This design was run with a modified .lib file in place of the original IHP SG13G2 PDK's. Gate delays, capacitances and power were changed (see the excerpt below), so these are not the results of the original IHP SG13G2. The PDK's .lef, .gds and wire RC files are unchanged.

--- config.mk ---
export PLATFORM = ihp-sg13g2
export DESIGN_NAME = rv32i_redirect_ctrl
export DESIGN_NICKNAME = d
export VERILOG_FILES = /design/src/rtl/rv32i_redirect_ctrl.sv
export SDC_FILE = /design/constraint.sdc
export NUM_CORES = 1
export LEC_CHECK = 0
export ABC_AREA = 1
export BUFFER_PORTS_ARGS = -buffer_cell sg13g2_buf_2
export CORE_UTILIZATION = 31
export CTS_CLUSTER_DIAMETER = 60
export DETAILED_ROUTE_END_ITERATION = 12
export LIB_FILES = /design/modified/sg13g2_stdcell_typ_1p20V_25C.lib
export SYNTH_ARGS = -nofsm -noshare
export SYNTH_HDL_FRONTEND = slang
export SYNTH_SLANG_ARGS = --single-unit
--- constraint.sdc ---
create_clock -name clk -period 6.3 [get_ports clk]
set_input_delay 0.63 -clock clk [delete_from_list [all_inputs] [get_ports clk]]
set_output_delay 0.63 -clock clk [all_outputs]
set_load 0.05 [all_outputs]
--- src/rtl/rv32i_redirect_ctrl.sv ---
// RV32I control-flow redirect and load-use hazard controller.
// Holds the ID/EX register, resolves branches/jumps in EX and sequences stall and flush cycles.
module rv32i_redirect_ctrl (
    input  logic        clk,
    input  logic        rst,
    input  logic        id_valid,
    input  logic [6:0]  id_opcode,
    input  logic [2:0]  id_funct3,
    input  logic [4:0]  id_rs1,
    input  logic [4:0]  id_rs2,
    input  logic [4:0]  id_rd,
    input  logic [31:0] id_pc,
    input  logic [31:0] id_imm,
    input  logic [31:0] id_rs1_data,
    input  logic [31:0] id_rs2_data,
    output logic        id_ctrl_flag,
    output logic        ex_ctrl_flag,
    output logic        ex_jump_flag,
    output logic [31:0] ex_offset,
    output logic [31:0] ex_jump_pc,
    output logic        flush_ifid,
    output logic        flush_idex,
    output logic [31:0] ex_link_data,
    output logic [4:0]  ex_link_rd,
    output logic        misalign_err,
    output logic [31:0] redirect_cnt,
    output logic [31:0] stall_cnt
);

    typedef enum logic [1:0] {
        RUN   = 2'd0,
        STALL = 2'd1,
        FLUSH = 2'd2
    } state_t;

    localparam logic [6:0] OPC_BRANCH = 7'b1100011;
    localparam logic [6:0] OPC_JAL    = 7'b1101111;
    localparam logic [6:0] OPC_JALR   = 7'b1100111;
    localparam logic [6:0] OPC_LOAD   = 7'b0000011;
    localparam logic [6:0] OPC_LUI    = 7'b0110111;
    localparam logic [6:0] OPC_AUIPC  = 7'b0010111;
    localparam logic [6:0] OPC_STORE  = 7'b0100011;
    localparam logic [6:0] OPC_OP     = 7'b0110011;

    state_t      state_q, state_d;

    logic        ex_valid;
    logic [6:0]  ex_opcode;
    logic [2:0]  ex_funct3;
    logic [31:0] ex_pc;
    logic [31:0] ex_imm;
    logic [31:0] ex_rs1_data;
    logic [31:0] ex_rs2_data;
    logic [4:0]  ex_rd;

    logic [31:0] redirect_cnt_q;
    logic [31:0] stall_cnt_q;

    logic        id_live;
    logic        id_uses_rs1;
    logic        id_uses_rs2;
    logic        load_use;
    logic        ex_is_branch;
    logic        ex_is_jal;
    logic        ex_is_jalr;
    logic        branch_taken;
    logic        ex_active;
    logic        take_rel;
    logic        take_abs;
    logic        redirect;
    logic        stall;
    logic        is_link;
    logic [31:0] rel_target;
    logic [31:0] abs_target;

    // The word IMEM delivers during FLUSH is stale, so ID is ignored then.
    assign id_live     = id_valid && (state_q != FLUSH);
    assign id_uses_rs1 = !((id_opcode == OPC_JAL) || (id_opcode == OPC_LUI) ||
                           (id_opcode == OPC_AUIPC));
    assign id_uses_rs2 = (id_opcode == OPC_BRANCH) || (id_opcode == OPC_STORE) ||
                         (id_opcode == OPC_OP);

    assign load_use = ex_valid && (ex_opcode == OPC_LOAD) && (ex_rd != 5'd0) && id_live &&
                      ((id_uses_rs1 && (id_rs1 == ex_rd)) ||
                       (id_uses_rs2 && (id_rs2 == ex_rd)));

    assign ex_is_branch = (ex_opcode == OPC_BRANCH);
    assign ex_is_jal    = (ex_opcode == OPC_JAL);
    assign ex_is_jalr   = (ex_opcode == OPC_JALR);

    always_comb begin
        // NOTE: default first so every path assigns branch_taken and no latch is inferred.
        branch_taken = 1'b0;
        case (ex_funct3)
            3'b000:  branch_taken = (ex_rs1_data == ex_rs2_data);
            3'b001:  branch_taken = (ex_rs1_data != ex_rs2_data);
            3'b100:  branch_taken = ($signed(ex_rs1_data) <  $signed(ex_rs2_data));
            3'b101:  branch_taken = ($signed(ex_rs1_data) >= $signed(ex_rs2_data));
            3'b110:  branch_taken = (ex_rs1_data <  ex_rs2_data);
            3'b111:  branch_taken = (ex_rs1_data >= ex_rs2_data);
            default: branch_taken = 1'b0;
        endcase
    end

    // Reset is synchronous, so outputs are gated by rst to be quiet during the reset cycle itself.
    assign ex_active  = ex_valid && (state_q != FLUSH) && !rst;
    assign take_rel   = ex_active && ((ex_is_branch && branch_taken) || ex_is_jal);
    assign take_abs   = ex_active && ex_is_jalr;
    assign redirect   = take_rel || take_abs;
    assign stall      = !rst && (state_q == RUN) && load_use && !redirect;
    assign is_link    = ex_active && (ex_is_jal || ex_is_jalr);

    assign rel_target = ex_pc + ex_imm;
    assign abs_target = (ex_rs1_data + ex_imm) & 32'hFFFF_FFFE;

    assign id_ctrl_flag = stall;
    assign ex_ctrl_flag = take_rel;
    assign ex_jump_flag = take_abs;
    // IF already runs two words ahead of EX, hence the -8 on the pc-relative offset.
    assign ex_offset    = take_rel ? (ex_imm - 32'd8) : 32'd0;
    assign ex_jump_pc   = take_abs ? abs_target : 32'd0;
    assign flush_ifid   = !rst && (redirect || (state_q == FLUSH));
    assign flush_idex   = flush_ifid;
    assign ex_link_data = is_link ? (ex_pc + 32'd4) : 32'd0;
    assign ex_link_rd   = is_link ? ex_rd : 5'd0;
    assign misalign_err = (take_rel && rel_target[1]) || (take_abs && abs_target[1]);
    assign redirect_cnt = rst ? 32'd0 : redirect_cnt_q;
    assign stall_cnt    = rst ? 32'd0 : stall_cnt_q;

    always_comb begin
        state_d = state_q;
        case (state_q)
            RUN: begin
                if (redirect)   state_d = FLUSH;
                else if (stall) state_d = STALL;
            end
            STALL:   state_d = redirect ? FLUSH : RUN;
            FLUSH:   state_d = RUN;
            default: state_d = RUN;
        endcase
    end

    always_ff @(posedge clk) begin
        // NOTE: non-blocking assignments keep every register sampling pre-edge values.
        if (rst) begin
            state_q        <= RUN;
            ex_valid       <= 1'b0;
            ex_opcode      <= 7'd0;
            ex_funct3      <= 3'd0;
            ex_pc          <= 32'd0;
            ex_imm         <= 32'd0;
            ex_rs1_data    <= 32'd0;
            ex_rs2_data    <= 32'd0;
            ex_rd          <= 5'd0;
            redirect_cnt_q <= 32'd0;
            stall_cnt_q    <= 32'd0;
        end else begin
            state_q     <= state_d;
            ex_valid    <= id_live && !redirect && !stall;
            ex_opcode   <= id_opcode;
            ex_funct3   <= id_funct3;
            ex_pc       <= id_pc;
            ex_imm      <= id_imm;
            ex_rs1_data <= id_rs1_data;
            ex_rs2_data <= id_rs2_data;
            ex_rd       <= id_rd;
            if (redirect) redirect_cnt_q <= redirect_cnt_q + 32'd1;
            if (stall)    stall_cnt_q    <= stall_cnt_q + 32'd1;
        end
    end

endmodule

--- ihp-sg13g2_excerpts/config.mk ---
# Some lines of ihp-sg13g2/config.mk
# A value set with ?= is a default, which the design's own settings replace.
export DONT_USE_CELLS += \
sg13g2_lgcp_1 \
sg13g2_sighold \
sg13g2_slgcp_1 \
sg13g2_dfrbp_2
export IO_PLACER_V ?= Metal2
export IO_PLACER_H ?= Metal3
export MIN_ROUTING_LAYER    ?= Metal2
export MAX_ROUTING_LAYER    ?= Metal5
--- ihp-sg13g2_excerpts/tech.lef ---
# Some lines of ihp-sg13g2/lef/sg13g2_tech.lef
LAYER Metal1
  TYPE ROUTING ;
  DIRECTION HORIZONTAL ;
  PITCH 0.42 ;
  WIDTH 0.16 ;
END Metal1
LAYER Metal2
  TYPE ROUTING ;
  DIRECTION VERTICAL ;
  PITCH 0.48 ;
  WIDTH 0.20 ;
END Metal2
LAYER Metal3
  TYPE ROUTING ;
  DIRECTION HORIZONTAL ;
  PITCH 0.42 ;
  WIDTH 0.20 ;
END Metal3
LAYER Metal4
  TYPE ROUTING ;
  DIRECTION VERTICAL ;
  PITCH 0.48 ;
  WIDTH 0.20 ;
END Metal4
LAYER Metal5
  TYPE ROUTING ;
  DIRECTION HORIZONTAL ;
  PITCH 0.42 ;
  WIDTH 0.20 ;
END Metal5
# Some lines of ihp-sg13g2/lef/sg13g2_stdcell.lef
SITE CoreSite
  CLASS CORE ;
  SIZE 0.48 BY 3.78 ;
END CoreSite
--- ihp-sg13g2_excerpts/setRC.tcl ---
# Some lines of ihp-sg13g2/setRC.tcl
# kohm/um and pF/um, for estimates until the routed wires are extracted.
set_layer_rc -layer Metal2 -resistance 2.53519E-03 -capacitance 1.69121E-04
set_layer_rc -layer Metal3 -resistance 1.54329E-03 -capacitance 1.82832E-04
set_layer_rc -layer Metal4 -resistance 6.31424E-04 -capacitance 1.66454E-04
set_layer_rc -layer Metal5 -resistance 6.84051E-04 -capacitance 8.57431E-05
set_wire_rc -signal -resistance 2.07259E-03 -capacitance 1.73072E-04
set_wire_rc -clock -resistance 2.48603E-03 -capacitance 1.44812E-04
--- ihp-sg13g2_excerpts/modified/cells.lib ---
/* modified .lib (not the original values) */
/* Excerpt of the modified library that the flow read. Cells: for some kinds of gate, the type with
   the most instances after synthesis (run 1). Some cells of the worst setup path after layout (run
   1) are included. Some of that path's arcs have their delay table, with only the index points near
   the path's slews and loads. Further tables are examples, with their first few index points only.
   Other cells, attributes and tables are omitted. */
/* /design/modified/sg13g2_stdcell_typ_1p20V_25C.lib (modified) */
library (sg13g2_stdcell_typ_1p20V_25C) {
  delay_model : table_lookup;
  capacitive_load_unit (1,pf);
  leakage_power_unit : "1pW";
  time_unit : "1ns";
  voltage_unit : "1V";
  nom_voltage : 1.2;
  power_lut_template (POWER_7x7ds1) {
    variable_1 : input_transition_time;
    variable_2 : total_output_net_capacitance;
  }
  lu_table_template (TIMING_DELAY_7x7ds1) {
    variable_1 : input_net_transition;
    variable_2 : total_output_net_capacitance;
  }
  power_lut_template (passive_POWER_7x1ds1) {
    variable_1 : input_transition_time;
  }
  cell (sg13g2_a21oi_1) {
    area : 9.072;
    cell_leakage_power : 74.41;
    pin (Y) {
      direction : "output";
      function : "!((A1*A2)+B1)";
      timing () {
        related_pin : "A1";
        timing_sense : negative_unate;
        timing_type : combinational;
        cell_rise (TIMING_DELAY_7x7ds1) {
          index_1 ("0.0186, 0.0966, 0.174");
          index_2 ("0.001, 0.0234, 0.039");
          values ( \
            "0.045972, 0.175129, 0.263361", \
            "0.0711948, 0.206939, 0.295587", \
            "0.0850019, 0.233683, 0.323459" \
          );
        }
      }
    }
    pin (A1) {
      direction : "input";
      capacitance : 0.00337559;
      rise_capacitance : 0.00334423;
      fall_capacitance : 0.00340695;
    }
    pin (A2) {
      direction : "input";
      capacitance : 0.00341543;
      rise_capacitance : 0.00346732;
      fall_capacitance : 0.00336354;
    }
    pin (B1) {
      direction : "input";
      capacitance : 0.00322368;
      rise_capacitance : 0.00330266;
      fall_capacitance : 0.00314472;
    }
  }
  cell (sg13g2_and2_1) {
    area : 9.072;
    cell_leakage_power : 88.0704;
    pin (X) {
      direction : "output";
      function : "(A*B)";
      timing () {
        related_pin : "A";
        timing_sense : positive_unate;
        timing_type : combinational;
        cell_rise (TIMING_DELAY_7x7ds1) {
          index_1 ("0.0186, 0.0966, 0.174");
          index_2 ("0.001, 0.0234, 0.039");
          values ( \
            "0.079557, 0.162098, 0.214542", \
            "0.118185, 0.201894, 0.254246", \
            "0.143533, 0.228234, 0.280858" \
          );
        }
      }
    }
    pin (A) {
      direction : "input";
      capacitance : 0.00300022;
      rise_capacitance : 0.00300236;
      fall_capacitance : 0.00299807;
    }
    pin (B) {
      direction : "input";
      capacitance : 0.00299262;
      rise_capacitance : 0.00305561;
      fall_capacitance : 0.00292963;
    }
  }
  cell (sg13g2_buf_1) {
    area : 7.2576;
    cell_leakage_power : 109.214;
    pin (X) {
      direction : "output";
      function : "A";
    }
    pin (A) {
      direction : "input";
      capacitance : 0.00251236;
      rise_capacitance : 0.00254493;
      fall_capacitance : 0.0024798;
    }
  }
  cell (sg13g2_buf_2) {
    area : 9.072;
    pin (X) {
      direction : "output";
      function : "A";
      timing () {
        related_pin : "A";
        timing_sense : positive_unate;
        timing_type : combinational;
        cell_rise (TIMING_DELAY_7x7ds1) {
          index_1 ("0.0186, 0.0966");
          index_2 ("0.001, 0.0468, 0.078");
          values ( \
            "0.058311, 0.13125, 0.176766", \
            "0.0972487, 0.171312, 0.216778" \
          );
        }
      }
    }
    pin (A) {
      direction : "input";
      capacitance : 0.00290738;
      rise_capacitance : 0.00295593;
      fall_capacitance : 0.00285883;
    }
  }
  cell (sg13g2_dfrbpq_1) {
    area : 48.9888;
    cell_leakage_power : 336.941;
    pin (Q) {
      direction : "output";
      function : "IQ";
      timing () {
        related_pin : "CLK";
        timing_sense : non_unate;
        timing_type : rising_edge;
        cell_fall (TIMING_DELAY_7x7ds1) {
          index_1 ("0.0186, 0.0966");
          index_2 ("0.001, 0.0234, 0.039");
          values ( \
            "0.226799, 0.307403, 0.358285", \
            "0.282084, 0.362874, 0.413956" \
          );
        }
      }
    }
    pin (CLK) {
      direction : "input";
      capacitance : 0.00329592;
      rise_capacitance : 0.00353353;
      fall_capacitance : 0.00301871;
      internal_power () {
        rise_power (passive_POWER_7x1ds1) {
          index_1 ("0.0186, 0.0966, 0.174");
          values ( \
            "0.0138085, 0.0133256, 0.0133586" \
          );
        }
      }
    }
    pin (D) {
      direction : "input";
      capacitance : 0.00168935;
      rise_capacitance : 0.00167734;
      fall_capacitance : 0.00170137;
    }
    pin (RESET_B) {
      direction : "input";
      capacitance : 0.00605313;
      rise_capacitance : 0.00606494;
      fall_capacitance : 0.00604327;
    }
    ff (IQ,IQN) {
      clear : "RESET_B'";
      clocked_on : "CLK";
      next_state : "D";
    }
  }
  cell (sg13g2_inv_1) {
    area : 5.4432;
    cell_leakage_power : 41.5821;
    pin (Y) {
      direction : "output";
      function : "!(A)";
      timing () {
        related_pin : "A";
        timing_sense : negative_unate;
        timing_type : combinational;
        cell_fall (TIMING_DELAY_7x7ds1) {
          index_1 ("0.0186, 0.0966");
          index_2 ("0.001, 0.0234");
          values ( \
            "0.0190884, 0.0692623", \
            "0.0380968, 0.113136" \
          );
        }
      }
      internal_power () {
        related_pin : "A";
        rise_power (POWER_7x7ds1) {
          index_1 ("0.0186, 0.0966, 0.174");
          index_2 ("0.001, 0.0234, 0.039");
          values ( \
            "0.00203462, 0.00261639, 0.00260839", \
            "0.00203401, 0.00229254, 0.00239526", \
            "0.00227988, 0.0022179, 0.00227996" \
          );
        }
      }
    }
    pin (A) {
      direction : "input";
      capacitance : 0.0029248;
      rise_capacitance : 0.00297758;
      fall_capacitance : 0.00287202;
    }
  }
  cell (sg13g2_inv_2) {
    area : 7.2576;
    pin (Y) {
      direction : "output";
      function : "!(A)";
      timing () {
        related_pin : "A";
        timing_sense : negative_unate;
        timing_type : combinational;
        cell_fall (TIMING_DELAY_7x7ds1) {
          index_1 ("0.0186, 0.0966");
          index_2 ("0.001, 0.0468, 0.078");
          values ( \
            "0.0166107, 0.0688002, 0.10191", \
            "0.0328494, 0.112559, 0.148838" \
          );
        }
      }
    }
    pin (A) {
      direction : "input";
      capacitance : 0.00578838;
      rise_capacitance : 0.00589193;
      fall_capacitance : 0.00568482;
    }
  }
  cell (sg13g2_inv_4) {
    area : 10.8864;
    pin (Y) {
      direction : "output";
      function : "!(A)";
      timing () {
        related_pin : "A";
        timing_sense : negative_unate;
        timing_type : combinational;
        cell_fall (TIMING_DELAY_7x7ds1) {
          index_1 ("0.0186, 0.0966, 0.174");
          index_2 ("0.001, 0.0936, 0.156");
          values ( \
            "0.015614, 0.0692297, 0.102665", \
            "0.0307011, 0.11297, 0.149343", \
            "0.0383365, 0.145562, 0.188512" \
          );
        }
      }
    }
    pin (A) {
      direction : "input";
      capacitance : 0.0114455;
      rise_capacitance : 0.0116507;
      fall_capacitance : 0.0112402;
    }
  }
  cell (sg13g2_nand2_1) {
    area : 7.2576;
    cell_leakage_power : 64.184;
    pin (Y) {
      direction : "output";
      function : "!(A*B)";
      timing () {
        related_pin : "A";
        timing_sense : negative_unate;
        timing_type : combinational;
        cell_rise (TIMING_DELAY_7x7ds1) {
          index_1 ("0.0186, 0.0966, 0.174");
          index_2 ("0.001, 0.0234");
          values ( \
            "0.0338498, 0.129422", \
            "0.0651213, 0.192974", \
            "0.0807272, 0.243329" \
          );
        }
      }
    }
    pin (A) {
      direction : "input";
      capacitance : 0.00320338;
      rise_capacitance : 0.00324968;
      fall_capacitance : 0.00315708;
    }
    pin (B) {
      direction : "input";
      capacitance : 0.00330571;
      rise_capacitance : 0.00343659;
      fall_capacitance : 0.00317482;
    }
  }
  cell (sg13g2_nor2_1) {
    area : 7.2576;
    cell_leakage_power : 77.9481;
    pin (Y) {
      direction : "output";
      function : "!(A+B)";
      timing () {
        related_pin : "B";
        timing_sense : negative_unate;
        timing_type : combinational;
        cell_rise (TIMING_DELAY_7x7ds1) {
          index_1 ("0.0186, 0.0966");
          index_2 ("0.001, 0.0234");
          values ( \
            "0.0304816, 0.14438", \
            "0.0501537, 0.174742" \
          );
        }
        cell_fall (TIMING_DELAY_7x7ds1) {
          index_1 ("0.0186, 0.0966");
          index_2 ("0.001, 0.0234");
          values ( \
            "0.0188673, 0.0634169", \
            "0.037149, 0.103012" \
          );
        }
      }
      internal_power () {
        related_pin : "B";
        rise_power (POWER_7x7ds1) {
          index_1 ("0.0186, 0.0966");
          index_2 ("0.001, 0.0234, 0.039");
          values ( \
            "0.00313466, 0.00372097, 0.00372449", \
            "0.0030176, 0.00336552, 0.00341536" \
          );
        }
      }
    }
    pin (A) {
      direction : "input";
      capacitance : 0.00386166;
      rise_capacitance : 0.00382547;
      fall_capacitance : 0.00389786;
    }
    pin (B) {
      direction : "input";
      capacitance : 0.00370721;
      rise_capacitance : 0.00380082;
      fall_capacitance : 0.00361358;
    }
  }
  cell (sg13g2_o21ai_1) {
    area : 9.072;
    cell_leakage_power : 89.9144;
    pin (Y) {
      direction : "output";
      function : "!((A1+A2)*B1)";
      timing () {
        related_pin : "A1";
        timing_sense : negative_unate;
        timing_type : combinational;
        cell_rise (TIMING_DELAY_7x7ds1) {
          index_1 ("0.0186, 0.0966");
          index_2 ("0.001, 0.0234, 0.039");
          values ( \
            "0.0688467, 0.230336, 0.340914", \
            "0.0982087, 0.263713, 0.374582" \
          );
        }
      }
    }
    pin (A1) {
      direction : "input";
      capacitance : 0.00360756;
      rise_capacitance : 0.00370667;
      fall_capacitance : 0.00350844;
    }
    pin (A2) {
      direction : "input";
      capacitance : 0.00357444;
      rise_capacitance : 0.00377447;
      fall_capacitance : 0.00337442;
    }
    pin (B1) {
      direction : "input";
      capacitance : 0.0034343;
      rise_capacitance : 0.00353059;
      fall_capacitance : 0.00333801;
    }
  }
  cell (sg13g2_tiehi) {
    area : 7.2576;
    cell_leakage_power : 42.3883;
    pin (L_HI) {
      direction : "output";
      function : "1";
    }
  }
  cell (sg13g2_xnor2_1) {
    area : 14.5152;
    cell_leakage_power : 157.761;
    pin (Y) {
      direction : "output";
      function : "!(A^B)";
      timing () {
        related_pin : "A";
        timing_sense : non_unate;
        timing_type : combinational;
        cell_rise (TIMING_DELAY_7x7ds1) {
          index_1 ("0.0186, 0.0966, 0.174");
          index_2 ("0.001, 0.0234, 0.039");
          values ( \
            "0.0538521, 0.184551, 0.273584", \
            "0.0811184, 0.216397, 0.30579", \
            "0.0980567, 0.243903, 0.334069" \
          );
        }
      }
    }
    pin (A) {
      direction : "input";
      capacitance : 0.00539692;
      rise_capacitance : 0.00542878;
      fall_capacitance : 0.00536506;
    }
    pin (B) {
      direction : "input";
      capacitance : 0.00488478;
      rise_capacitance : 0.00490523;
      fall_capacitance : 0.00486433;
    }
  }
}
(results with the modified .lib)
Word-level counts from Yosys, hierarchy flattened
Cells that the tools add are included.
{"block": "op_classes", "n_addsub": 6, "order_cmp": 4, "eq_ne": 23, "muxes": 11, "n_reduce_logical": 38}
{"cell": "two-way mux 32 bit", "n": 5}
{"cell": "adder 32 x 1 -> 32 bit (second input constant)", "n": 2}
{"cell": "greater-or-equal comparator 32 bit", "n": 2}
{"cell": "< comparator 32 bit", "n": 2}
{"cell": "== test 7 bit (second input constant)", "n": 5}
{"cell": "adder 32 x 3 -> 32 bit (second input constant)", "n": 1}
{"cell": "adder 32 bit", "n": 1}
{"cell": "== test 32 bit", "n": 1}
{"cell": "!= test 32 bit", "n": 1}
{"cell": "subtractor 32 x 4 -> 32 bit (second input constant)", "n": 1}
{"cell": "== test 7 x 6 -> 1 bit (second input constant)", "n": 3}
{"cell": "logical AND 1 bit", "n": 21}
{"cell": "== test 3 bit (second input constant)", "n": 4}
{"cell": "== test 5 bit", "n": 2}
{"cell": "logical OR 1 bit", "n": 10}
{"cell": "== test 7 x 2 -> 1 bit (second input constant)", "n": 1}
{"cell": "== test 7 x 5 -> 1 bit (second input constant)", "n": 1}
{"cell": "two-way mux 2 bit", "n": 3}
{"cell": "one-hot mux 1 bit (6 select lines)", "n": 1}
{"cell": "two-way mux 5 bit", "n": 1}
{"cell": "nonzero test 5 bit", "n": 1}
{"cell": "zero test 1 bit", "n": 4}
{"cell": "one-hot mux 2 bit (2 select lines)", "n": 1}
{"cell": "== test 3 x 1 -> 1 bit (second input constant)", "n": 1}
{"cell": "7 further kinds", "n": 7}
{"block": "word_totals", "regBits": 210, "output_inout_bits": 171, "elab_cells": 93}

Depth between registers and ports, before layout
Gate-level depths: netlist (run 1).
{"block": "logic_depth", "word_depth": 12, "mapped_depth": 52, "mapped_depth_nobuf": 52}

Worst setup path before layout (run 1)
Ideal clock, no wire load.
{"block": "synth_path", "path_type": "reg-to-output", "from": "register ex_pc[2]", "to": "output ex_link_data[31]", "arrival_time_ps": 3453, "required_time_ps": 5670, "setup_slack_ps": 2217, "stages_incl_launch_ff": 30, "path_buffers": 0, "cell_sequence": "dfrbpq_1 > nand2_2 > nor2_2 > inv_2 > nor2_2 > and2_2 > nand2_2 > nor2_2 > and2_2 > nand2_2 > nor2_2 > and2_2 > nand2_2 > nor2_2 > and2_2 > nand2_2 > nor2_2 > and2_2 > nand2_2 > nor3_2 > nand2_2 > nor2_2 > and2_2 > nand2_2 > nor3_2 > nand2_2 > nor2_2 > and2_2 > nor2_1 > nor3_1"}
{"block": "synth_between", "elab_chain_len": 2}
{"item": "start: declaration", "line_no": "50", "text": "logic [31:0] ex_pc;"}
{"item": "start signal: assignment", "line_no": "162", "text": "ex_pc <= id_pc;"}
{"item": "adder 32 x 3 -> 32 bit", "line_no": "124", "text": "assign ex_link_data = is_link ? (ex_pc + 32'd4) : 32'd0;"}
{"item": "two-way mux 32 bit", "line_no": "124"}
{"item": "end: declaration", "line_no": "23", "text": "output logic [31:0] ex_link_data,"}
No other way between the ends.

Worst setup path in the final report (run 1)
{"block": "layout_path", "from": "register ex_imm[3]", "to": "output ex_offset[31]"}
{"block": "layout_between", "elab_chain_len": 2}
{"item": "start: declaration", "line_no": "51", "text": "logic [31:0] ex_imm;"}
{"item": "start signal: assignment", "line_no": "163", "text": "ex_imm <= id_imm;"}
{"item": "subtractor 32 x 4 -> 32 bit", "line_no": "120", "text": "assign ex_offset = take_rel ? (ex_imm - 32'd8) : 32'd0;"}
{"item": "two-way mux 32 bit", "line_no": "120"}
{"item": "end: declaration", "line_no": "19", "text": "output logic [31:0] ex_offset,"}
No other way between the ends.

Cells and area after synthesis (run 1), for the excerpt's cell types
{"cell": "nor2_1", "n": 396, "total_area_um2": 2874.0}
{"cell": "inv_1", "n": 285, "total_area_um2": 1551.3}
{"cell": "dfrbpq_1", "n": 210, "total_area_um2": 10287.6}
{"cell": "a21oi_1", "n": 87, "total_area_um2": 789.3}
{"cell": "xnor2_1", "n": 53, "total_area_um2": 769.3}
{"cell": "buf_1", "n": 50, "total_area_um2": 362.9}
{"cell": "nand2_1", "n": 44, "total_area_um2": 319.3}
{"cell": "and2_1", "n": 13, "total_area_um2": 117.9}
{"cell": "inv_2", "n": 6, "total_area_um2": 43.5}
{"cell": "inv_4", "n": 5, "total_area_um2": 54.4}
{"cell": "o21ai_1", "n": 2, "total_area_um2": 18.1}
{"cell": "tiehi", "n": 1, "total_area_um2": 7.3}
{"cell": "other types (20)", "n": 531, "total_area_um2": 5220.9}
{"cell": "all cells", "n": 1683, "total_area_um2": 22416.0}

Cell delays on the worst setup path of the routed design (run 1)
Loads are pin plus wire capacitance. Wire resistance can move a delay away from a plain table lookup.
{"block": "layout_launch", "path_type": "reg-to-output", "launch_clock_arrival_ns": 0.3446}
{"cell": "dfrbpq_1", "pins": "CLK -> Q", "edges": "rise -> fall", "wire_delay_in_ns": 0.0000, "in_slew_ns": 0.0276, "output_load_pF": 0.0280, "cell_delay_ns": 0.3286, "out_arrival_ns": 0.6732}
{"cell": "nor2_2", "pins": "B -> Y", "edges": "fall -> rise", "wire_delay_in_ns": 0.0003, "in_slew_ns": 0.1344, "output_load_pF": 0.0145, "cell_delay_ns": 0.0957, "out_arrival_ns": 0.7691}
{"cell": "inv_2", "pins": "A -> Y", "edges": "rise -> fall", "wire_delay_in_ns": 0.0001, "in_slew_ns": 0.0797, "output_load_pF": 0.0140, "cell_delay_ns": 0.0501, "out_arrival_ns": 0.8194}
{"cell": "nor2_2", "pins": "B -> Y", "edges": "fall -> rise", "wire_delay_in_ns": 0.0001, "in_slew_ns": 0.0353, "output_load_pF": 0.0185, "cell_delay_ns": 0.0781, "out_arrival_ns": 0.8976}
{"cell": "inv_4", "pins": "A -> Y", "edges": "rise -> fall", "wire_delay_in_ns": 0.0002, "in_slew_ns": 0.0818, "output_load_pF": 0.0128, "cell_delay_ns": 0.0376, "out_arrival_ns": 0.9354}
{"cell": "nor2_2", "pins": "B -> Y", "edges": "fall -> rise", "wire_delay_in_ns": 0.0001, "in_slew_ns": 0.0248, "output_load_pF": 0.0094, "cell_delay_ns": 0.0504, "out_arrival_ns": 0.9859}
{"cell": "inv_1", "pins": "A -> Y", "edges": "rise -> fall", "wire_delay_in_ns": 0.0000, "in_slew_ns": 0.0592, "output_load_pF": 0.0044, "cell_delay_ns": 0.0387, "out_arrival_ns": 1.0246}
{"cell": "nor2_1", "pins": "B -> Y", "edges": "fall -> rise", "wire_delay_in_ns": 0.0000, "in_slew_ns": 0.0259, "output_load_pF": 0.0074, "cell_delay_ns": 0.0651, "out_arrival_ns": 1.0898}
{"cell": "inv_1", "pins": "A -> Y", "edges": "rise -> fall", "wire_delay_in_ns": 0.0000, "in_slew_ns": 0.0723, "output_load_pF": 0.0041, "cell_delay_ns": 0.0415, "out_arrival_ns": 1.1314}
{"cell": "nor2_1", "pins": "B -> Y", "edges": "fall -> rise", "wire_delay_in_ns": 0.0000, "in_slew_ns": 0.0274, "output_load_pF": 0.0177, "cell_delay_ns": 0.1186, "out_arrival_ns": 1.2500}
{"cell": "inv_4", "pins": "A -> Y", "edges": "rise -> fall", "wire_delay_in_ns": 0.0002, "in_slew_ns": 0.1410, "output_load_pF": 0.0114, "cell_delay_ns": 0.0459, "out_arrival_ns": 1.2960}
{"cell": "nor2_2", "pins": "B -> Y", "edges": "fall -> rise", "wire_delay_in_ns": 0.0000, "in_slew_ns": 0.0319, "output_load_pF": 0.0100, "cell_delay_ns": 0.0540, "out_arrival_ns": 1.3500}
{"cell": "[... 29 more ...]"}
{"cell": "nor2_2", "pins": "B -> Y", "edges": "fall -> rise", "wire_delay_in_ns": 0.0004, "in_slew_ns": 0.0734, "output_load_pF": 0.0113, "cell_delay_ns": 0.0697, "out_arrival_ns": 3.4104}
{"cell": "inv_1", "pins": "A -> Y", "edges": "rise -> fall", "wire_delay_in_ns": 0.0002, "in_slew_ns": 0.0624, "output_load_pF": 0.0128, "cell_delay_ns": 0.0636, "out_arrival_ns": 3.4742}
{"cell": "nor2_2", "pins": "B -> Y", "edges": "fall -> rise", "wire_delay_in_ns": 0.0001, "in_slew_ns": 0.0508, "output_load_pF": 0.0093, "cell_delay_ns": 0.0574, "out_arrival_ns": 3.5316}
{"cell": "inv_1", "pins": "A -> Y", "edges": "rise -> fall", "wire_delay_in_ns": 0.0001, "in_slew_ns": 0.0536, "output_load_pF": 0.0116, "cell_delay_ns": 0.0566, "out_arrival_ns": 3.5883}
{"cell": "nor2_2", "pins": "B -> Y", "edges": "fall -> rise", "wire_delay_in_ns": 0.0001, "in_slew_ns": 0.0454, "output_load_pF": 0.0115, "cell_delay_ns": 0.0622, "out_arrival_ns": 3.6506}
{"cell": "inv_2", "pins": "A -> Y", "edges": "rise -> fall", "wire_delay_in_ns": 0.0001, "in_slew_ns": 0.0596, "output_load_pF": 0.0117, "cell_delay_ns": 0.0407, "out_arrival_ns": 3.6913}
{"cell": "nor2_2", "pins": "B -> Y", "edges": "fall -> rise", "wire_delay_in_ns": 0.0001, "in_slew_ns": 0.0287, "output_load_pF": 0.0126, "cell_delay_ns": 0.0600, "out_arrival_ns": 3.7514}
{"cell": "inv_2", "pins": "A -> Y", "edges": "rise -> fall", "wire_delay_in_ns": 0.0001, "in_slew_ns": 0.0632, "output_load_pF": 0.0118, "cell_delay_ns": 0.0419, "out_arrival_ns": 3.7934}
{"cell": "nor2_2", "pins": "B -> Y", "edges": "fall -> rise", "wire_delay_in_ns": 0.0001, "in_slew_ns": 0.0294, "output_load_pF": 0.0082, "cell_delay_ns": 0.0485, "out_arrival_ns": 3.8420}
{"cell": "nor2_1", "pins": "B -> Y", "edges": "rise -> fall", "wire_delay_in_ns": 0.0001, "in_slew_ns": 0.0554, "output_load_pF": 0.0063, "cell_delay_ns": 0.0404, "out_arrival_ns": 3.8825}
{"cell": "nor3_1", "pins": "A -> Y", "edges": "fall -> rise", "wire_delay_in_ns": 0.0001, "in_slew_ns": 0.0405, "output_load_pF": 0.0040, "cell_delay_ns": 0.0948, "out_arrival_ns": 3.9773}
{"cell": "buf_2", "pins": "A -> X", "edges": "rise -> rise", "wire_delay_in_ns": 0.0000, "in_slew_ns": 0.0897, "output_load_pF": 0.0547, "cell_delay_ns": 0.1786, "out_arrival_ns": 4.1560}
{"block": "layout_capture", "arrival_time_ns": 4.1570, "required_time_ns": 5.6700, "setup_slack_ns": 1.5130}

(results with the modified .lib)
==> flow_summary.ini, run 1 <==
[global_route]
grt_pass1_wl_um = 82700
grt_max_degree = 9
antenna_found_initial = 0
grt.total_usage_pct = 7.65
first_global_vias = 11776
overflow = 0

[run_status]
status = complete, no violations

[job]
maxCapViolations = 0

[critical_path]
crit_fanout = 5
arrival_ns = 4.16
regToRegSetupSlack_ns = 2.59
max_stage_delay_ns = 0.33
r2r_end = stall_cnt_q[23]
worstSetupStartpointType = flop
endpoint_kind = output pin
critPathSlowestCell = dfrbpq_1
crit_top_cell = nor2_2
reg2reg_depth = 21
crit_required_ns = 5.67
r2r_start = ex_opcode[3]
critPathKind = flop to output pin

[synth]
synth_area_leader_cell = dfrbpq_1
syn_area_per_cell_um2 = 13.3
synthTopCellsByArea = dfrbpq_1, nor2_1, nor2b_1
yosys.cell_types.count = 32
yosysMostFrequentCell = nor2_1
synth_common_cells = nor2_1, inv_1, nor2b_1
ys.flop_type = dfrbpq_1
ys_seq_area_share_pct = 45.9
synth.ff_latch_count = 210
synth_top_area_share_pct = 45.9
postSynthCellCount = 1683
syn_area_um2 = 22400
yosys_warnings = 1

[floorplanning]
nWellTaps = 0
initial_core_util_pct = 31.6
dieArea_um2 = 92400
die_w_um = 304
num_rows = 70
coreArea_um2 = 71000
die_h_um = 304
io_pins = 327

[routing]
drt_iter0_drc = 526
drcViolationCount = 0
ant_nets = 0
route.detailed.wl_per_inst_um = 23.7
drt_wl_total_um = 54500
viasPerCell = 5.11
vias = 11764
firstDrtPassIters = 4

[timing]
setup_ws_ns = 1.51
finalSetupViolCount = 0
hold_viol_final = 0
relSlewSlack_pct = 82.3
fin_tns_setup_ns = 0
finalCritPeriodShare_pct = 76.0
drv_fanout = 0
fmax_mhz = 209
fin_worst_skew_ns = 0.0103
maxSlewViolCount = 0
fin_crit_ns = 4.79
rsz0062_at_grt = false
worst_pin_slew_ns = 0.444

[cts]
postCtsSetupBuffers = 0
htree_levels = 3
cts_root_buffer = buf_8
cts_tree = done
ctsHoldBuffers = 0
cts_buffer_depth = 3
cts.clk_slew.worst_paths_ns = 0.03
cts_buffers = 45
ctsResizeCount = 0
cts.sinks = 210
clock_latency_ns = 0.34

[place]
io_buffers = 325
dpl.hpwl_um = 46400
place.gp.congestion = 0.600
pre_cts_ws_ns = 1.92

[final_layout]
area_growth_pct = 31.2
fin_util_pct = 41.4
nets = 2431
n_antenna_cell = 0
drive_gt1_share_pct = 20.1

[worst_hold_path]
whs_endpoint = state_q[1]
hold_start = state_q[1]
hold_depth = 1
hp-class = flop to flop

[pwr]
power.density_nw_per_um2 = 174
p_leak_nw = 2050
ir_worst_vdd_mv = 3.37
-- how the worst max path moves through the flow --
stage | startpoint | to | slack, ns | cells past startpoint
floorplan | ex_pc[2] | ex_link_data[31] | 2.22 | 29
global placement | ex_imm[4] | ex_offset[31] | 2.01 | 52
detailed placement | ex_imm[3] | ex_offset[31] | 1.92 | 52
CTS | ex_imm[3] | ex_offset[31] | 1.50 | 52
global route | ex_imm[0] | ex_jump_pc[30] | 1.06 | 33
finish | ex_imm[3] | ex_offset[31] | 1.51 | 52
-- per-layer routing --
metal   vias up  share of wire (%)  GRT usage, %  wire length (um)
Metal2     5139                 53          18.6             28700
Metal1     6377                  -             -                 -
Metal4        2                1.9        0.0691              1040
Metal5        -              0.011             0                 6
Metal3      246                 45          12.5             24700
-- critical path, delay by kind of cell, from the launching register on --
| family | cells | cell delay, ns |
|---|---|---|
| buffers and inverters | 24 | 1.33 |
| and+or+nand+nor | 28 | 2.16 |
| DFF | 1 | 0.33 |
-- metrics by stage --
step / area, um2 / power [W] / instances / hold WS (ns)
after CTS: 29400 / 0.00515 / 2301 / 0.398
after global routing: 29400 / 0.00524 / 2301 / 0.384
after floorplan: 23900 / 0.00254 / 1892 / 0.358
after global placement: 27000 / 0.00263 / 2228 / 0.385
final: 29400 / 0.00512 / 2301 / 0.391
after detailed placement: 27000 / 0.00263 / 2228 / 0.387
-- cell type report --
| cell class | count | area [um2] |
|---|---|---|
| clock buffers | 58 | 2350 |
| clock inverters | 15 | 111 |
| fillers | 4463 | 41600 |
| inverters | 296 | 1650 |
| multi-input cells | 1124 | 10100 |
| flip-flops and latches | 210 | 10300 |
| tie cells | 211 | 1530 |
| repair buffers | 387 | 3400 |
-- registers in the layout (all words and copies together) (netlist names) --
name,flops
ex_rs2_data,32
state_q,2
ex_opcode,7
ex_pc,32
redirect_cnt_q,32
ex_funct3,3
ex_rd,5
stall_cnt_q,32
ex_imm,32
ex_rs1_data,32
ex_valid,1
-- cell families (layout without fill, tap and decap cells) --
logic type	Yosys count	after routing	share of synthesized area (%)
and+or+nand+nor	938	938	35.5
xor gates and xnor gates	65	65	4.21
AOI/OAI and AO/OA	121	121	5.27
DFF	210	210	45.9
other	2	211	0.0648
buffers and inverters	347	756	9.04
-- where the power goes --
group	switching, W	total (W)	internal [W]
clock	0.000550	0.00251	0.00196
combinational	0.000135	0.000278	0.000143
sequential	0.0000269	0.00234	0.00231
-- placed cells by master, fill, tap and decap left out, drive strengths merged, types with 5 or more instances in the layout --
| master | count |
|---|---|
| nand2 | 60 |
| and2 | 20 |
| buf | 445 |
| a22oi | 25 |
| dfrbpq | 210 |
| inv | 311 |
| nand3b | 5 |
| nand3 | 8 |
| xor2 | 12 |
| xnor2 | 53 |
| a21oi | 88 |
| nand4 | 6 |
| a221oi | 6 |
| nor4 | 24 |
| nor3 | 169 |
| nor2 | 419 |
| tiehi | 210 |
| nor2b | 220 |
No activity file was read; power rests on OpenSTA's default activity.
==> run 2, diff against run 1 <==
--- a/config.mk
+++ b/config.mk
@@ -5,7 +5,7 @@
 export SDC_FILE = /design/constraint.sdc
 export NUM_CORES = 1
 export LEC_CHECK = 0
-export ABC_AREA = 1
+export ABC_AREA = 0
 export BUFFER_PORTS_ARGS = -buffer_cell sg13g2_buf_2
 export CORE_UTILIZATION = 31
 export CTS_CLUSTER_DIAMETER = 60
==> constraint.sdc (replaced) <==
create_clock -name clk -period 4.4 [get_ports clk]
set_input_delay 0.44 -clock clk [delete_from_list [all_inputs] [get_ports clk]]
set_output_delay 0.44 -clock clk [all_outputs]
set_load 0.05 [all_outputs]
(results with the modified .lib)
==> flow_summary.ini, run 2 <==
[cts]
cts.sinks = 210
htree_levels = 3
clock_latency_ns = 0.35
cts.clk_slew.worst_paths_ns = 0.03
cts_root_buffer = buf_8
cts_tree = done
cts_buffer_depth = 3
cts_buffers = 44

[pwr]
power.density_nw_per_um2 = 248
ir_worst_vdd_mv = 4.14
p_leak_nw = 2140

[timing]
fmax_mhz = 255
finalCritPeriodShare_pct = 89.0
rsz0062_at_grt = false
fin_tns_setup_ns = 0
maxSlewViolCount = 0
hold_viol_final = 0
finalSetupViolCount = 0
drv_fanout = 0
fin_crit_ns = 3.92
fin_worst_skew_ns = 0.0101
relSlewSlack_pct = 77.0
worst_pin_slew_ns = 0.578

[job]
maxCapViolations = 0

[routing]
route.detailed.wl_per_inst_um = 26.8
drcViolationCount = 0
firstDrtPassIters = 5
drt_wl_total_um = 56600
ant_nets = 0
drt_iter0_drc = 605
metal4_wirelength_um = 993
viasPerCell = 5.41
wl_metal3_um = 24500
highest_layer = Metal4
wl_metal2_um = 31100
vias = 11401

[critical_path]
critPathKind = flop to output pin
crit_fanout = 8
worstSetupStartpointType = flop
endpoint_kind = output pin
crit_required_ns = 3.96
critPathLaunch = ex_imm[4]
regToRegSetupSlack_ns = 0.90
r2r_start = ex_rs1_data[29]
arrival_ns = 3.48

[global_route]
first_global_vias = 11765
overflow = 0
grt.total_usage_pct = 7.67
antenna_found_initial = 0
grt_pass1_wl_um = 84000
grt_max_degree = 9

[synth]
yosys.area_share.simple_pct = 32.2
postSynthCellCount = 1533
yosys_warnings = 1
yosysMostFrequentCell = nor2b_1
syn_area_per_cell_um2 = 15.1
synth.area.mux_share_pct = 1.96
synth_xor_area_share_pct = 10.1
syn_area_um2 = 23100
synth_top_area_share_pct = 44.5
ys_seq_area_share_pct = 44.5
synth_comb_area_leader = simple AND/OR/NAND/NOR gates
synth-compound-area-share_pct = 6.25
synth.ff_latch_count = 210
synth_area_leader_cell = dfrbpq_1
yosys.cell_types.count = 34
synth_common_cells = nor2b_1, dfrbpq_1, nor2_1
ys.flop_type = dfrbpq_1
synthTopCellsByArea = dfrbpq_1, nor2b_1, nor2_1

[run_status]
status = complete, no violations

[floorplanning]
initial_core_util_pct = 31.6
nWellTaps = 0
die_w_um = 308
io_pins = 327
dieArea_um2 = 95000
num_rows = 71
die_h_um = 308
coreArea_um2 = 73200

[final_layout]
final_common_cell = buf_2
fin_cells = 2107
fin_util_pct = 40.7
area_growth_pct = 28.9
final_cell_mix = buf_2, nor2b_1, dfrbpq_1, tiehi, nor2_1
drive_gt1_share_pct = 18.8
n_antenna_cell = 0
multi_input_area_um2 = 11700
fill_cells = 4577
nets = 2236
final-seq-area_um2 = 10300

[place]
io_buffers = 325
place.gp.congestion = 0.567
dpl.hpwl_um = 47000
placedCellCount = 2033

[worst_hold_path]
hold_start = id_imm[17]
hp-class = primary input to flop
[run 2: cell types whose count changed in the layout (fill, tap and decap cells not counted), sizes merged, moves of 30 or more]
cell / before / now
nor3: 169 / 40
a21oi: 88 / 40
nor2b: 220 / 254
o21ai: 2 / 52
nor2: 419 / 193
nand2b: 4 / 41
inv: 311 / 76
xnor2: 53 / 93
nand3: 8 / 38
xor2: 12 / 68
[run 2: per-layer routing]
layer   up-vias  global-route usage [%]
Metal2     5125                    19.0
Metal5        -                       0
Metal1     6103                       -
Metal3      173                    12.2
Metal4        0                   0.130
[run 2: report_power, final]
group	switching (W)	total, W	internal [W]
sequential	0.0000555	0.00337	0.00331
clock	0.000790	0.00359	0.00279
combinational	0.000190	0.000431	0.000241
[run 2: cell families after synthesis]
family,Yosys count
multiplexers,25
other,2
AO/OA/AOI/OAI,138
AND/OR/NAND/NOR,826
flip-flops,210
XOR/XNOR,161
buffers and inverters,171
[run 2: repair_timing]
item	CTS	global route
hold buffers	0	0
resized for setup	0	2
endpoints found under the setup margin	0	32
setup buffers	0	1
[run 2: final cells by class]
class	instances	share of cell area, %
multi-input cells	1150	39.2
flip-flops and latches	210	34.5
inverters	60	1.10
repair buffers	403	11.8
clock buffers	57	7.87
tie cells	211	5.14
clock inverters	16	0.335
[run 2: critical path: stages, from the launching register on]
cell and delay (ns):
dfrbpq_1 0.36, or4_1 0.41, nor4_2 0.21, nand3_1 0.16, buf_2 0.13, nor4_2 0.16, nand3b_1 0.18, buf_1 0.16
nor3_1 0.22, nor2b_1 0.18, nand2b_2 0.18, or4_1 0.34, nor3_1 0.12, xnor2_1 0.09, nor2_1 0.06, buf_2 0.16
[run 2: path summary, 6_finish.rpt]
path | depth (start not counted) | end
max reg2reg | 13 | redirect_cnt_q[9]
max | 15 | ex_offset[31]
min | 2 | ex_imm[17]
min reg2reg | 1 | state_q[1]
[run 2: through the flow]
| stage | setup WS (ns) | power (W) | hold slack [ns] | area (um2) |
|---|---|---|---|---|
| 6_report | 0.485 | 0.00738 | 0.253 | 29800 |
| 5_1_grt | 0.0555 | 0.00754 | 0.195 | 29800 |
| 4_1_cts | 0.0589 | 0.00741 | 0.210 | 29800 |
| 3_5_place_dp | 0.471 | 0.00382 | 0.404 | 27300 |
| 3_3_place_gp | 0.529 | 0.00381 | 0.409 | 27300 |
| 2_1_floorplan | 1.18 | 0.00369 | 0.362 | 24600 |
==> run 3, diff against run 2 <==
==> constraint.sdc (replaced) <==
create_clock -name clk -period 4.85 [get_ports clk]
set_input_delay 0.97 -clock clk [delete_from_list [all_inputs] [get_ports clk]]
set_output_delay 0.97 -clock clk [all_outputs]
set_load 0.05 [all_outputs]
(results with the modified .lib)
==> flow_summary.ini, run 3 (synthesized netlist as in run 2, its figures left out) <==
[floorplanning]
num_rows = 71
nWellTaps = 0
dieArea_um2 = 95000
io_pins = 327
die_h_um = 308
initial_core_util_pct = 31.6
die_w_um = 308
coreArea_um2 = 73200

[global_route]
grt_pass1_wl_um = 84600
first_global_vias = 11566
overflow = 0
grt_max_degree = 9
grt.total_usage_pct = 7.74
antenna_found_initial = 0

[worst_hold_path]
hold_start = state_q[1]
whs_endpoint = state_q[1]
hp-class = flop to flop
hold_depth = 1

[timing]
finalHoldWorstSlack_ns = 0.411
fmax_mhz = 226
maxSlewViolCount = 0
finalCritPeriodShare_pct = 91.2
worst_pin_slew_ns = 0.471
drv_fanout = 0
fin_tns_setup_ns = 0
hold_viol_final = 0
relSlewSlack_pct = 81.2
finalSetupViolCount = 0
fin_crit_ns = 4.42
rsz0062_at_grt = false
fin_worst_skew_ns = 0.0105

[critical_path]
r2r_end = redirect_cnt_q[19]
r2r_start = ex_rs1_data[29]
critPathKind = flop to output pin
crit_fanout = 5
reg2reg_depth = 14
worstSetupStartpointType = flop
regToRegSetupSlack_ns = 1.41
crit_required_ns = 3.88
endpoint_kind = output pin
arrival_ns = 3.45

[cts]
cts_buffer_depth = 3
cts_buffers = 47
ctsHoldBuffers = 0
clock_latency_ns = 0.35
cts.clk_slew.worst_paths_ns = 0.03
cts_root_buffer = buf_8
cts.sinks = 210
cts_tree = done
htree_levels = 3

[pwr]
p_leak_nw = 2140
ir_worst_vdd_mv = 8.52
power.density_nw_per_um2 = 227

[final_layout]
nets = 2236
final_cell_mix = buf_2, nor2b_1, dfrbpq_1, tiehi, nor2_1
area_growth_pct = 29.0
fin_area_um2 = 29800
final_common_cell = buf_2
fin_cells = 2103
drive_gt1_share_pct = 19.1
n_antenna_cell = 0

[place]
place.gp.congestion = 0.571
dpl.hpwl_um = 47600
placedCellCount = 2029
dpl-instance-area_um2 = 27300
io_buffers = 325

[run_status]
status = complete, no violations

[routing]
route.detailed.wl_per_inst_um = 27.1
drt_wl_total_um = 57000
ant_nets = 0
vias = 11422
firstDrtPassIters = 4
drcViolationCount = 0
viasPerCell = 5.43
drt_iter0_drc = 535

[job]
maxCapViolations = 0
## run 3: changes by cell type in the layout (fill, tap and decap cells not counted), sizes merged
cell	delta
inv	-5
buf	+1
## run 3: how the worst max path moves through the flow
stage,start,end,slack (ns),cells past startpoint
floorplan,rst,ex_jump_pc[6],0.98,11
global placement,ex_rs1_data[29],ex_offset[31],0.43,14
detailed placement,ex_rs1_data[29],ex_offset[25],0.40,14
CTS,ex_imm[4],ex_offset[31],0.19,13
global route,ex_imm[4],ex_offset[31],0.03,13
finish,ex_pc[2],ex_link_data[31],0.43,13
## run 3: what timing repair did
action                     CTS  global route
setup endpoints to repair    2            15
gates resized for setup      1             2
setup buffers                0             2
## run 3: area by class of cell
cell class                 count  area, um2
clock inverter                11       83.5
multi-input combinational   1150      11700
inverter                      60        327
clock buffer                  61       2400
fill                        4610      43300
timing repair buffer         400       3510
tie                          211       1530
sequential                   210      10300
## run 3: per-stage QoR
step	setup WS, ns	power [W]	utilization [%]
2_1_floorplan	0.977	0.00335	-
3_5_place_dp	0.396	0.00347	37.3
6_report	0.428	0.00677	40.8
3_3_place_gp	0.430	0.00346	37.3
5_1_grt	0.0257	0.00692	40.8
4_1_cts	0.185	0.00679	40.7
## run 3: worst max-delay path, stage by stage, from the launching register on
cell      delay (ns)
dfrbpq_1        0.34
and4_1          0.25
and3_1          0.25
and4_1          0.29
and4_1          0.27
and4_1          0.25
and2_1          0.15
and2_1          0.17
and4_1          0.26
and2_1          0.19
nand4_1         0.31
xor2_1          0.16
nor2_1          0.07
buf_2           0.16
## run 3: per-layer routing
layer | wire length (um) | vias to the layer above | global-route usage (%) | part of all wire, %
Metal1 | - | 6101 | - | -
Metal2 | 31600 | 5127 | 19.6 | 56
Metal3 | 24300 | 190 | 11.9 | 43
Metal4 | 1010 | 4 | 0.0850 | 1.8
Metal5 | 16 | - | 0 | 0.028
## run 3: where the power goes
group,internal [W],total (W),switching (W)
clock network,0.00258,0.00332,0.000736
logic,0.000218,0.000392,0.000173
registers,0.00300,0.00305,0.0000505
total,0.00581,0.00677,0.000960
